[src/rtl/pc_next_unit.sv]
// ---------------------------------------------------------------------------
// pc_next_unit
//   Next-PC generator for an 8-bit PC register. It picks the sequential,
//   branch, jump, call or return target and keeps call return addresses in a
//   small LIFO return-address stack (RAS).
//
//   pc_next is purely combinational so the PC register can load it on the
//   same clock edge that the RAS commits its push or pop. No latency is added.
//
// Ports
//   clk           rising-edge clock, shared with the PC register
//   reset         synchronous, active-high; clears the RAS and forces pc_next=0
//   pc_q          current PC fed back from the PC register
//   stall         hold the PC; the RAS is left untouched
//   branch_taken  conditional branch resolved as taken
//   branch_off    signed two's-complement branch offset
//   jump          absolute jump to target
//   call          jump to target and push pc_q+1
//   ret           pop the RAS and go to the popped address
//   target        absolute target for jump/call
//   pc_next       next PC, drives the PC register d input
//   ras_count     number of valid RAS entries, 0..DEPTH
//   ras_empty     ras_count == 0
//   ras_full      ras_count == DEPTH
//   ras_ovf       sticky flag: a call arrived while the RAS was full
//   ras_unf       sticky flag: a ret arrived while the RAS was empty
// ---------------------------------------------------------------------------
module pc_next_unit #(
  parameter int AW    = 8,
  parameter int DEPTH = 4,
  parameter int SPW   = 2
) (
  input  logic          clk,
  input  logic          reset,
  input  logic [AW-1:0] pc_q,
  input  logic          stall,
  input  logic          branch_taken,
  input  logic [AW-1:0] branch_off,
  input  logic          jump,
  input  logic          call,
  input  logic          ret,
  input  logic [AW-1:0] target,
  output logic [AW-1:0] pc_next,
  output logic [SPW:0]  ras_count,
  output logic          ras_empty,
  output logic          ras_full,
  output logic          ras_ovf,
  output logic          ras_unf
);

  localparam logic [SPW:0] FULL_CNT = (SPW+1)'(DEPTH);

  logic [AW-1:0]  stack_q [DEPTH];
  logic [SPW:0]   count_q, count_d;
  logic           ovf_q, ovf_d;
  logic           unf_q, unf_d;
  logic           push_en;
  logic [AW-1:0]  pc_inc;
  logic [AW-1:0]  top_entry;
  logic [SPW-1:0] top_idx;
  logic [SPW-1:0] push_idx;
  logic           is_empty;
  logic           is_full;

  // Address math is modulo 2^AW; the offset is two's complement, so a plain
  // AW-bit add gives the sign-extended result for free.
  assign pc_inc    = pc_q + AW'(1);
  assign push_idx  = count_q[SPW-1:0];
  // When the stack is full the low pointer bits wrap to 0, so subtracting one
  // still lands on the last entry.
  assign top_idx   = count_q[SPW-1:0] - SPW'(1);
  assign top_entry = stack_q[top_idx];
  assign is_empty  = (count_q == '0);
  assign is_full   = (count_q == FULL_CNT);

  // Priority: stall, ret, call, jump, branch, sequential. A simultaneous
  // call and ret resolves as a ret only.
  always_comb begin
    pc_next = pc_inc;
    count_d = count_q;
    push_en = 1'b0;
    ovf_d   = ovf_q;
    unf_d   = unf_q;
    if (reset) begin
      pc_next = '0;
    end else if (stall) begin
      pc_next = pc_q;
    end else if (ret) begin
      if (!is_empty) begin
        pc_next = top_entry;
        count_d = count_q - (SPW+1)'(1);
      end else begin
        unf_d = 1'b1;
      end
    end else if (call) begin
      pc_next = target;
      if (!is_full) begin
        push_en = 1'b1;
        count_d = count_q + (SPW+1)'(1);
      end else begin
        ovf_d = 1'b1;
      end
    end else if (jump) begin
      pc_next = target;
    end else if (branch_taken) begin
      pc_next = pc_inc + branch_off;
    end
  end

  // RAS storage, pointer and sticky flags; reset overrides any pending push/pop.
  always_ff @(posedge clk) begin
    if (reset) begin
      for (int i = 0; i < DEPTH; i++) begin
        stack_q[i] <= '0;
      end
      count_q <= '0;
      ovf_q   <= 1'b0;
      unf_q   <= 1'b0;
    end else begin
      count_q <= count_d;
      ovf_q   <= ovf_d;
      unf_q   <= unf_d;
      if (push_en) begin
        stack_q[push_idx] <= pc_inc;
      end
    end
  end

  assign ras_count = count_q;
  assign ras_empty = is_empty;
  assign ras_full  = is_full;
  assign ras_ovf   = ovf_q;
  assign ras_unf   = unf_q;

endmodule
[config.mk]
export PLATFORM = ihp-sg13g2
export DESIGN_NAME = pc_next_unit
export DESIGN_NICKNAME = d
export VERILOG_FILES = /design/src/rtl/pc_next_unit.sv
export SDC_FILE = /design/constraint.sdc
export NUM_CORES = 1
export LEC_CHECK = 0
export BUFFER_PORTS_ARGS = -buffer_cell sg13g2_buf_2
export CAP_MARGIN = 30
export CORE_MARGIN = 17
export CORE_UTILIZATION = 30
export CTS_BUF_LIST = sg13g2_buf_4
export DETAILED_ROUTE_END_ITERATION = 10
export MAX_ROUTING_LAYER = Metal4
export SLEW_MARGIN = 20
export SYNTH_ARGS = -nofsm -noshare
export SYNTH_HDL_FRONTEND = slang
export SYNTH_SLANG_ARGS = --single-unit
[constraint.sdc]
create_clock -name clk -period 1.85 [get_ports clk]
set_input_delay 0.185 -clock clk [delete_from_list [all_inputs] [get_ports clk]]
set_output_delay 0.185 -clock clk [all_outputs]
set_load 0.1 [all_outputs]
==> reports/results.tsv, run 1 <==
stage	metric	value	unit
outcome	status	complete, no violations	
worst_setup_path	start_kind	input port	
synthesis	yosysSeqAreaShare	0.353	
pwr	combPwrFrac	0.250	
placed_design	place.port_buffers	45	
grt	use_metal3	0.0844	
worst_setup_path	path_depth	9	
grt	top_usage_layer	Metal2	
clocking	cts_htree_levels	3	
sta	hold_viol	0	
final_layout	utilization	0.381	
worst_setup_path	crit_slowest_cell	or4_1	
synthesis	synthesis.area	5140	sq um
clocking	clk_pin_slew	0.04	ns
sta	tns	0	ns
worst_setup_path	reg2reg_to	ras_count[1]	
placed_design	detailed_place_hpwl	9040	microns
routing	wl_per_cell	23.7	microns
routing	wl_metal3	4820	microns
clocking	clk_path_buf_depth	2	
pwr	switchingPower	0.504	mW
clocking	cts_made_buffers	9	
floorplanning	tapCellCount	0	
final_layout	insertedDiodeCount	0	
job	maxCapViolCount	0	
grt	grt_pass1_vias	2946	
pwr	power_leakage	673	nW
floorplanning	num_io_pins	46	
pwr	switching_share	0.251	
grt	grt.metal4_usage	0	
routing	viasPerCell	6.17	
worst_setup_path	cpMostUsedCell	o21ai_1	
clocking	cts_tree	done	
synthesis	synth.avg_cell_area	14.7	sq um
floorplanning	die_h	165	microns
pwr	intPower	1.50	mW
clocking	clock_latency	0.23	ns
sta	fin_crit_sh	0.960	
sta	drv_fanout	0	
worst_setup_path	slowest_delay	0.24	ns
synthesis	syn_inst	350	
floorplanning	core	16800	sq um
synthesis	synth_top_cell_by_area	dfrbpq_1	
routing	drc	0	
worst_setup_path	crit_chain	buf_8 > and3_1 > or4_1 > o21ai_1 > and4_1 > o21ai_1 > mux4_1 > nand3b_1 > buf_16	
sta	layout_setup_ws	0.0737	ns
clocking	cts_sinks	37	
pwr	p_clk_frac	0.193	
routing	drt_iter0_drc	167	
worst_setup_path	cp.required	1.66	ns
pwr	ir_drop	3.28	mV
synthesis	yosys_warnings	1	
worst_setup_path	worstPathArrival	1.59	ns
synthesis	synthFlopType	dfrbpq_1	
grt	grt_use_metal2	0.149	
routing	vias	2930	
clocking	cts_root_buf	buf_4	
grt	grt_overflow	0	
grt	grt_start_max_net_pins	9	
sta	clock.fmax	0.563	GHz
sta	rsz0062_at_grt	no	
worst_setup_path	setup.worst_path.class	in2out	
sta	clock-skew-final	0.00237	ns
worst_setup_path	cp_num_buf_inv	2	
final_layout	area_growth	24.5	%
routing	wirelength_metal2	6260	microns
routing	route.metal4.wl	175	microns
synthesis	netlist.area_leader.share	0.353	
worst_setup_path	crit_start	pc_q[1]	
grt	antenna_found_initial	0	
floorplanning	die_area	27200	sq um
routing	drt-total-wl	11300	microns
hold_path	min-delay-path-class	reg2reg	
synthesis	synth-seq-cells	37	
floorplanning	row_count	34	
grt	grt_pass1_wl	17800	microns
sta	worstMarginPinSlew	0.254	ns
routing	ant_nets	0	
placed_design	gp_congestion	0.537	
final_layout	drive_gt1_frac	0.145	
worst_setup_path	rr_worst_depth	8	
worst_setup_path	critPathMaxFanout	4	
sta	final.min_clock_period	1.78	ns
synthesis	yosys-top-cells-area	dfrbpq_1 35%, o21ai_1 8.1%, nand3b_1 7.7%, mux4_1 6.7%, nor2_1 5.1%	
floorplanning	die_w	165	microns
placed_design	dp_slack	0.0610	ns
sta	setup_viol	0	
worst_setup_path	rrSetupSlack	0.64	ns
worst_setup_path	r2r_start	ras_count[0]	
worst_setup_path	cp-end-kind	primary output	
synthesis	yosysMostFrequentCell	o21ai_1	
worst_setup_path	crit_family	simple AND/OR/NAND/NOR gates	
sta	maxSlewViolCount	0	
pwr	pwr-share-seq	0.557	
synthesis	yosysUniqueCellTypes	31	
worst_setup_path	crit_end	pc_next[7]	
sta	max-slew-margin-rel	0.899	
floorplanning	initial_core_util	0.306	
final_layout	nNetsFinal	501	
grt	grt.total_usage	0.0785	
synthesis	synth_common_cells	46 x o21ai_1, 37 x dfrbpq_1, 36 x nor2_1, 31 x nand3b_1, 25 x a21oi_1	
routing	dr.pass1.iters	4	
pwr	p_per_area	314	nW/um^2
worst min-delay path by stage:
stage / startpoint / end / slack [ns] / depth (start not counted)
final: ras_ovf / ras_ovf / 0.30 / 2
after global routing: call / ras_ovf / 0.30 / 4
after detailed placement: stack_q[1][5] / stack_q[1][5] / 0.29 / 2
after global placement: stack_q[1][5] / stack_q[1][5] / 0.28 / 2
after CTS: call / ras_ovf / 0.29 / 4
after floorplan: stack_q[0][0] / stack_q[0][0] / 0.27 / 2
worst register-to-register path, delay by kind of cell (launching register included):
kind	cells	stage delay, ns
and+or+nand+nor	4	0.33
AOI/OAI and AO/OA	2	0.22
xor gates and xnor gates	1	0.11
DFF	1	0.26
buffers and inverters	1	0.16
timing repair:
item,CTS,global route
gates cloned,0,0
resized for setup,2,12
pin swaps,0,7
setup buffers,0,8
setup endpoints to repair,2,6
hold buffers,0,0
layout by cell type, fill, tap and decap left out, types with 4 or more instances in the layout:
cell	Yosys	routed
inv_1	14	20
nor4_1	5	4
or2_1	4	4
nor2b_1	7	7
o21ai_1	46	46
a21oi_1	25	23
nand2b_1	5	4
nand4_1	5	5
nor2_1	36	34
buf_1	20	52
mux4_1	9	9
buf_4	3	12
and2_1	8	8
a22oi_1	7	7
buf_16	0	5
nor3_1	10	9
buf_2	0	37
nand3b_1	31	31
a21o_1	10	10
or4_1	4	4
tiehi	1	37
a221oi_1	7	7
xnor2_1	8	8
nand2_1	21	20
dfrbpq_1	37	34
xor2_1	7	7
nand3_1	8	8
logic make-up after synthesis:
logic type | after synthesis | share of synthesized area
other | 1 | 0.00141
AOI/OAI and AO/OA | 95 | 0.185
buffers and inverters | 40 | 0.0653
and+or+nand+nor | 152 | 0.284
xor gates and xnor gates | 15 | 0.0423
DFF | 37 | 0.353
muxes | 10 | 0.0702
metrics by stage:
stage | std cells | instance area (sq um) | power [mW] | hold slack [ns]
6_report | 475 | 6400 | 2.01 | 0.297
4_1_cts | 467 | 6230 | 2.00 | 0.291
3_5_place_dp | 451 | 6060 | 1.61 | 0.287
2_1_floorplan | 386 | 5450 | 1.48 | 0.272
5_1_grt | 475 | 6400 | 2.10 | 0.298
3_3_place_gp | 451 | 6060 | 1.60 | 0.281
layout make-up:
type / count / area [sq um]
tie: 37 / 269
inverter: 14 / 81.6
clock inverter: 7 / 38.1
multi-input combinational: 272 / 3030
timing repair buffer: 99 / 1030
clock buffer: 9 / 131
sequential: 37 / 1820
fill: 1103 / 10400
routing by layer:
| metal | part of all wire | vias to the layer above |
|---|---|---|
| Metal1 | - | 1503 |
| Metal2 | 0.56 | 1375 |
| Metal3 | 0.43 | 52 |
| Metal4 | 0.016 | 0 |
| Metal5 | 0 | - |
flip-flops by register name (all words and copies together) (netlist names):
| name | flops |
|---|---|
| stack_q | 32 |
| ras_unf | 1 |
| ras_ovf | 1 |
| ras_count | 3 |
power by group through the flow:
stage,Sequential [mW],Clock (mW),Combinational [mW]
after detailed placement,1.13,0,0.476
after global routing,1.12,0.442,0.536
after global placement,1.13,0,0.472
final,1.12,0.388,0.501
after CTS,1.12,0.400,0.480
after floorplan,1.15,0,0.323
(Power assumes the default switching activity.)
==> run 2: changes to the inputs <==
--- a/config.mk
+++ b/config.mk
@@ -5,6 +5,7 @@
 export SDC_FILE = /design/constraint.sdc
 export NUM_CORES = 1
 export LEC_CHECK = 0
+export ABC_AREA = 1
 export BUFFER_PORTS_ARGS = -buffer_cell sg13g2_buf_2
 export CAP_MARGIN = 30
 export CORE_MARGIN = 17
==> run 2 against run 1 <==
Against the previous run:
- setup slack worse by 0.070 ns
- critical endpoint unchanged
- sequential power hardly changed
- core utilization is 2.2 points higher
- critical path type unchanged
- largest cell class unchanged
- power is 4.1% lower
- sequential cell count stayed put
- global-route usage is 0.15 points higher
==> reports/results.tsv, run 2 <==
stage	metric	value	unit	change
synthesis	yosysMostFrequentCell	nand2_1		was o21ai_1
worst_setup_path	start_kind	input port		unchanged
sta	drv_fanout	0		unchanged
clocking	cts_htree_levels	3		unchanged
pwr	p_clk_frac	0.201		was 0.193
placed_design	gp_congestion	0.548		was 0.537
pwr	ir_drop	6.09	mV	was 3.28 mV
pwr	intPower	1.45	mW	was 1.50 mW
sta	fin_crit_sh	0.998		was 0.960
outcome	status	complete, no violations		unchanged
clocking	clk_pin_slew	0.05	ns	was 0.04 ns
sta	layout_setup_ws	0.00392	ns	was 0.0737 ns
routing	viasPerCell	5.68		was 6.17
sta	maxSlewViolCount	0		unchanged
pwr	p_per_area	340	nW/um^2	was 314 nW/um^2
final_layout	top_register	stack_q		unchanged
floorplanning	die_area	23700	sq um	was 27200 sq um
synthesis	synth_top_cell_by_area	dfrbpq_1		unchanged
grt	grt_pass1_wl	15400	microns	was 17800 microns
synthesis	synth.avg_cell_area	13.9	sq um	was 14.7 sq um
final_layout	drive_gt1_frac	0.216		was 0.145
sta	clock.fmax	0.542	GHz	was 0.563 GHz
floorplanning	num_io_pins	46		unchanged
synthesis	synth_common_cells	50 x nand2_1, 40 x o21ai_1, 37 x dfrbpq_1, 36 x inv_1, 28 x a21oi_1		was 46 x o21ai_1, 37 x dfrbpq_1, 36 x nor2_1, 31 x nand3b_1, 25 x a21oi_1
sta	max-slew-margin-rel	0.837		was 0.899
synthesis	yosys_warnings	1		unchanged
placed_design	detailed_place_hpwl	7930	microns	was 9040 microns
routing	vias	2475		was 2930
sta	final.min_clock_period	1.85	ns	was 1.78 ns
synthesis	yosysUniqueCellTypes	29		was 31
routing	drc	0		unchanged
clocking	cts_root_buf	buf_4		unchanged
sta	clock-skew-final	0.00648	ns	was 0.00237 ns
pwr	switchingPower	0.478	mW	was 0.504 mW
worst_setup_path	critPathMaxFanout	4		unchanged
clocking	cts_sinks	37		unchanged
job	maxCapViolCount	0		unchanged
final_layout	utilization	0.404		was 0.381
synthesis	synthesis.area	4310	sq um	was 5140 sq um
sta	hold_viol	0		unchanged
pwr	combPwrFrac	0.218		was 0.250
sta	rsz0062_at_grt	yes		was no
floorplanning	core	14000	sq um	was 16800 sq um
routing	ant_nets	0		unchanged
sta	whs	0.150	ns	was 0.297 ns
grt	grt_pass1_vias	2449		was 2946
synthesis	yosysSeqAreaShare	0.421		was 0.353
clocking	clock_latency	0.22	ns	was 0.23 ns
clocking	cts_made_buffers	9		unchanged
grt	grt_start_max_net_pins	9		unchanged
sta	worstMarginPinSlew	0.409	ns	was 0.254 ns
worst_setup_path	worstPathArrival	1.66	ns	was 1.59 ns
placed_design	place.port_buffers	45		unchanged
worst_setup_path	cp-end-kind	primary output		unchanged
final_layout	area_growth	31.1	%	was 24.5%
final_layout	nNetsFinal	462		was 501
pwr	pwr-share-seq	0.581		was 0.557
pwr	power.total	1.92	mW	was 2.01 mW
final_layout	insertedDiodeCount	0		unchanged
routing	wl_per_cell	22.9	microns	was 23.7 microns
floorplanning	row_count	31		was 34
floorplanning	die_w	154	microns	was 165 microns
clocking	cts_tree	done		unchanged
worst_setup_path	cp.required	1.66	ns	about the same
synthesis	syn_inst	310		was 350
grt	grt.total_usage	0.0800		was 0.0785
floorplanning	die_h	154	microns	was 165 microns
grt	grt_overflow	0		unchanged
final_layout	final_common_cell	nand2_1		was buf_1
worst_setup_path	setup.worst_path.class	in2out		unchanged
synthesis	synth-seq-cells	37		unchanged
synthesis	yosys-top-cells-area	dfrbpq_1 42%, nand2_1 8.4%, o21ai_1 8.4%, a21oi_1 5.9%, a22oi_1 4.8%		was dfrbpq_1 35%, o21ai_1 8.1%, nand3b_1 7.7%, mux4_1 6.7%, nor2_1 5.1%
clocking	clk_path_buf_depth	2		unchanged
final_layout	largest_register_ffs	32		unchanged
pwr	switching_share	0.249		was 0.251
sta	setup_viol	0		unchanged
routing	dr.pass1.iters	4		unchanged
grt	antenna_found_initial	0		unchanged
final_layout	final_cell_mix	48 x nand2_1, 41 x inv_1, 40 x o21ai_1		was 52 x buf_1, 46 x o21ai_1, 37 x buf_2, 37 x tiehi
floorplanning	tapCellCount	0		unchanged
synthesis	netlist.area_leader.share	0.421		was 0.353
placed_design	dp_slack	-0.0760	ns	was 0.0610 ns
hold_path	min-delay-path-class	in2reg		was reg2reg
floorplanning	initial_core_util	0.308		was 0.306
routing	drt-total-wl	10000	microns	was 11300 microns
routing	drt_iter0_drc	132		was 167
synthesis	synthFlopType	dfrbpq_1		unchanged
pwr	power_leakage	546	nW	was 673 nW
-- run 2: cell types whose count changed after synthesis, moves of 6 or more --
| cell | previous run | this run |
|---|---|---|
| and2_1 | 8 | 0 |
| a22oi_1 | 7 | 19 |
| nand3b_1 | 31 | 0 |
| inv_1 | 14 | 36 |
| nand2_1 | 21 | 50 |
| nor2_1 | 36 | 22 |
| buf_1 | 20 | 3 |
| mux4_1 | 9 | 0 |
| nand2_2 | 0 | 12 |
| o21ai_1 | 46 | 40 |
-- run 2: path summary, 6_finish.rpt --
check,startpoint,to,slack (ns),cells after the start
hold reg to reg,stack_q[1][5],stack_q[1][5],0.29,2
setup reg to reg,ras_count[0],stack_q[0][6],0.39,9
setup / recovery,pc_q[2],pc_next[7],0.004,19
hold / removal,reset,ras_ovf,0.15,2
-- run 2: what timing repair did --
action,in CTS,in global routing
pin swaps,1,9
setup buffers,6,7
endpoints found under the setup margin,2,3
hold endpoints to repair,0,0
gates resized for setup,2,9
hold buffers,0,0
-- run 2: critical path, stage by stage --
cell	delay, ns
buf_16	0.05
nand3_1	0.08
buf_4	0.11
xnor2_1	0.10
xor2_1	0.17
nand2_2	0.08
nand2_2	0.05
nand2_2	0.06
nand2_2	0.05
nand2_2	0.05
nand2_2	0.04
nand2_2	0.05
buf_1	0.08
a21oi_2	0.09
o21ai_1	0.08
nand2_1	0.06
nand2_2	0.05
a21oi_2	0.11
buf_16	0.12
-- run 2: final cells by class --
type | instances | area [sq um]
Multi-Input combinational cell | 229 | 2250
Inverter | 36 | 200
Clock inverter | 7 | 38.1
Sequential cell | 37 | 1820
Fill cell | 908 | 8350
Tie cell | 37 | 269
Clock buffer | 9 | 131
Timing Repair Buffer | 81 | 945
-- run 2: stage by stage --
step	cells	instance area, sq um	setup TNS (ns)
after floorplan	346	4620	-0.0454
after global placement	408	5280	-0.00848
after detailed placement	408	5280	-0.0768
after CTS	430	5510	0
after global routing	436	5650	-0.270
final	436	5650	0
-- run 2: logic make-up after synthesis --
| kind of cell | Yosys count | synth area share |
|---|---|---|
| muxes | 1 | 0.00463 |
| xor gates and xnor gates | 13 | 0.0438 |
| other | 1 | 0.00168 |
| AOI/OAI and AO/OA | 104 | 0.245 |
| DFF | 37 | 0.421 |
| buffers and inverters | 43 | 0.0699 |
| and+or+nand+nor | 111 | 0.215 |
-- run 2: power groups by stage --
stage / clock network [mW] / logic (mW) / registers (mW)
final: 0.387 / 0.420 / 1.12
after global routing: 0.430 / 0.452 / 1.12
after CTS: 0.396 / 0.401 / 1.12
after detailed placement: 0 / 0.393 / 1.13
after global placement: 0 / 0.389 / 1.13
after floorplan: 0 / 0.238 / 1.16
-- run 2: metal layers --
layer,global-route usage,routed length (microns),vias to the layer above
Metal4,0,375,0
Metal1,-,-,1290
Metal2,0.152,5300,1121
Metal5,-,0,-
Metal3,0.0862,4330,64
==> run 3: changes to the inputs <==
--- a/config.mk
+++ b/config.mk
@@ -9,10 +9,11 @@
 export BUFFER_PORTS_ARGS = -buffer_cell sg13g2_buf_2
 export CAP_MARGIN = 30
 export CORE_MARGIN = 17
-export CORE_UTILIZATION = 30
+export CORE_UTILIZATION = 51
 export CTS_BUF_LIST = sg13g2_buf_4
 export DETAILED_ROUTE_END_ITERATION = 10
 export MAX_ROUTING_LAYER = Metal4
+export PLACE_DENSITY = 0.74
 export SLEW_MARGIN = 20
 export SYNTH_ARGS = -nofsm -noshare
 export SYNTH_HDL_FRONTEND = slang
==> run 3 against run 2 <==
Against the previous run:
- the run now ends with negative setup slack unresolved
- non-clock buffer count decreased by 3
- core utilization is 30 points higher
- sequential share of layout area increased by 0.49 points
- routed wire length shrank 3.0%
- power is 1.6% lower
- design area decreased by 1.5%
- count of clock-buffer cells in the layout stayed put
- setup slack got worse by 0.064 ns
- critical path type unchanged
- critical endpoint unchanged
==> reports/results.tsv, run 3 (synthesis gave the netlist of run 2 again) <==
stage	metric	value	unit	change
outcome	status	finished with violations		was complete, no violations
outcome	violations	negative setup slack		
final_layout	num-fill-cells	404		was 908
sta	clock.fmax	0.523	GHz	was 0.542 GHz
sta	setup_viol	1		was 0
floorplanning	die_h	126	microns	was 154 microns
sta	max-slew-margin-rel	0.838		was 0.837
grt	grt_pass1_wl	14800	microns	was 15400 microns
final_layout	drive_gt1_frac	0.207		was 0.216
worst_setup_path	setup.worst_path.class	in2out		unchanged
floorplanning	die_w	126	microns	was 154 microns
sta	fin_crit_sh	1.03		was 0.998
hold_path	min-delay-path-class	in2reg		unchanged
sta	worstMarginPinSlew	0.407	ns	was 0.409 ns
floorplanning	row_count	23		was 31
worst_setup_path	worstPathArrival	1.73	ns	was 1.66 ns
pwr	p_per_area	340	nW/um^2	about the same
sta	tns	-0.0606	ns	was 0 ns
worst_setup_path	cp.required	1.66	ns	about the same
job	maxCapViolCount	0		unchanged
worst_setup_path	rr_worst_depth	9		unchanged
placed_design	detailed_place_hpwl	7600	microns	was 7930 microns
clocking	cts_tree	done		unchanged
sta	clock-skew-final	0.00778	ns	was 0.00648 ns
floorplanning	initial_core_util	0.544		was 0.308
placed_design	gp_congestion	0.592		was 0.548
routing	vias	2415		was 2475
worst_setup_path	critPathMaxFanout	5		was 4
routing	wl_per_cell	22.6	microns	was 22.9 microns
worst_setup_path	crit_start	pc_q[0]		was pc_q[2]
worst_setup_path	cp-end-kind	primary output		unchanged
worst_setup_path	slowest_delay	0.20	ns	was 0.17 ns
clocking	cts_htree_levels	3		unchanged
grt	grt_pass1_vias	2360		was 2449
grt	antenna_found_initial	0		unchanged
sta	hold_viol	0		unchanged
worst_setup_path	crit_end	pc_next[7]		unchanged
pwr	ir_drop	3.07	mV	was 6.09 mV
sta	maxSlewViolCount	0		unchanged
worst_setup_path	crit_slowest_cell	xor2_1		unchanged
clocking	cts_made_buffers	9		unchanged
floorplanning	num_io_pins	46		unchanged
clocking	clock_latency	0.22	ns	about the same
grt	grt_start_max_net_pins	9		unchanged
routing	drc	0		unchanged
clocking	clk_path_buf_depth	2		unchanged
routing	drt_iter0_drc	192		was 132
sta	layout_setup_ws	-0.0606	ns	was 0.00392 ns
final_layout	nNetsFinal	459		was 462
hold_path	whs_path_depth	2		unchanged
final_layout	largest_register_ffs	32		unchanged
worst_setup_path	rrSetupSlack	0.43	ns	was 0.39 ns
final_layout	area_growth	29.1	%	was 31.1%
placed_design	place.port_buffers	45		unchanged
worst_setup_path	reg2reg_to	stack_q[1][1]		was stack_q[0][6]
routing	ant_nets	0		unchanged
pwr	power_leakage	177	nW	was 546 nW
grt	grt_overflow	0		unchanged
final_layout	regArea	1820	sq um	unchanged
worst_setup_path	cpMostUsedCell	nand2_2		unchanged
final_layout	utilization	0.702		was 0.404
grt	grt.total_usage	0.118		was 0.0800
routing	dr.pass1.iters	4		unchanged
worst_setup_path	start_kind	input port		unchanged
clocking	clk_pin_slew	0.04	ns	was 0.05 ns
final_layout	final_common_cell	nand2_1		unchanged
routing	drt-total-wl	9700	microns	was 10000 microns
floorplanning	die_area	15900	sq um	was 23700 sq um
worst_setup_path	r2r_start	ras_count[0]		unchanged
floorplanning	core	7930	sq um	was 14000 sq um
final_layout	top_register	stack_q		unchanged
sta	drv_fanout	0		unchanged
final_layout	multiInputGateArea	2230	sq um	was 2250 sq um
sta	rsz0062_at_grt	yes		unchanged
routing	viasPerCell	5.63		was 5.68
final_layout	insertedDiodeCount	0		unchanged
clocking	cts_root_buf	buf_4		unchanged
sta	final.min_clock_period	1.91	ns	was 1.85 ns
final_layout	final_cell_mix	50 x nand2_1, 40 x o21ai_1, 37 x inv_1, 37 x buf_2, 37 x tiehi		was 48 x nand2_1, 41 x inv_1, 40 x o21ai_1
worst_setup_path	crit_chain	buf_16 > nand3_1 > buf_4 > xnor2_1 > xor2_1 > nand2_2 > nand2_2 > nand2_2 > nand2_2 > nand2_2 > nand2_2 > nand2_2 > buf_1 > a21oi_2 > o21ai_1 > nand2_1 > nand2_2 > a21oi_2 > buf_16		unchanged
clocking	cts_sinks	37		unchanged
floorplanning	tapCellCount	0		unchanged
-- run 3: cell count changes in the layout (fill, tap and decap cells not counted), sizes merged --
cell,change
buf,-3
inv,-4
-- run 3: layout make-up --
type,instances,area share
sequential,37,0.326
multi-input combinational,229,0.401
timing repair buffer,78,0.162
tie,37,0.0482
clock inverter,3,0.00293
inverter,36,0.0359
clock buffer,9,0.0235
-- run 3: what timing repair did --
| action | 4_1_cts | 5_1_grt |
|---|---|---|
| setup endpoints to repair | 2 | 3 |
| gates resized for setup | 1 | 3 |
| setup buffers | 3 | 5 |
| hold buffers | 0 | 0 |
| pin swaps | 3 | 7 |
-- run 3: critical path: cells and delay by family --
kind | cells | cell delay [ns]
AO/OA/AOI/OAI | 3 | 0.27
AND/OR/NAND/NOR | 10 | 0.58
buffers and inverters | 4 | 0.36
XOR/XNOR | 2 | 0.33
-- run 3: worst min path at each step --
| stage | from | to |
|---|---|---|
| detailed placement | stack_q[0][5] | stack_q[0][5] |
| floorplan | stack_q[3][0] | stack_q[3][0] |
| global route | reset | ras_count[2] |
| CTS | reset | ras_count[2] |
| global placement | stack_q[2][0] | stack_q[2][0] |
| finish | reset | ras_count[2] |
-- run 3: where the power goes --
part           switching, mW  internal (mW)
sequential            0.0106           1.11
combinational          0.271          0.143
clock                  0.178          0.183
-- run 3: layer usage --
| metal | up-vias | share of wire | global-route usage | routed length (microns) |
|---|---|---|---|---|
| Metal5 | - | 0 | - | 0 |
| Metal4 | 0 | 0.053 | 0.000898 | 514 |
| Metal3 | 87 | 0.41 | 0.133 | 4020 |
| Metal2 | 1045 | 0.53 | 0.214 | 5170 |
| Metal1 | 1283 | - | - | - |
-- run 3: stage by stage --
step	cell area [sq um]	setup slack [ns]	total power [mW]	instances	hold slack [ns]
global route	5570	-0.187	1.97	429	0.125
finish	5570	-0.0606	1.89	429	0.133
global placement	5290	-0.00139	1.52	409	0.278
floorplan	4620	-0.0454	1.39	346	0.268
detailed placement	5290	-0.0693	1.52	409	0.282
CTS	5480	0.0140	1.89	424	0.124
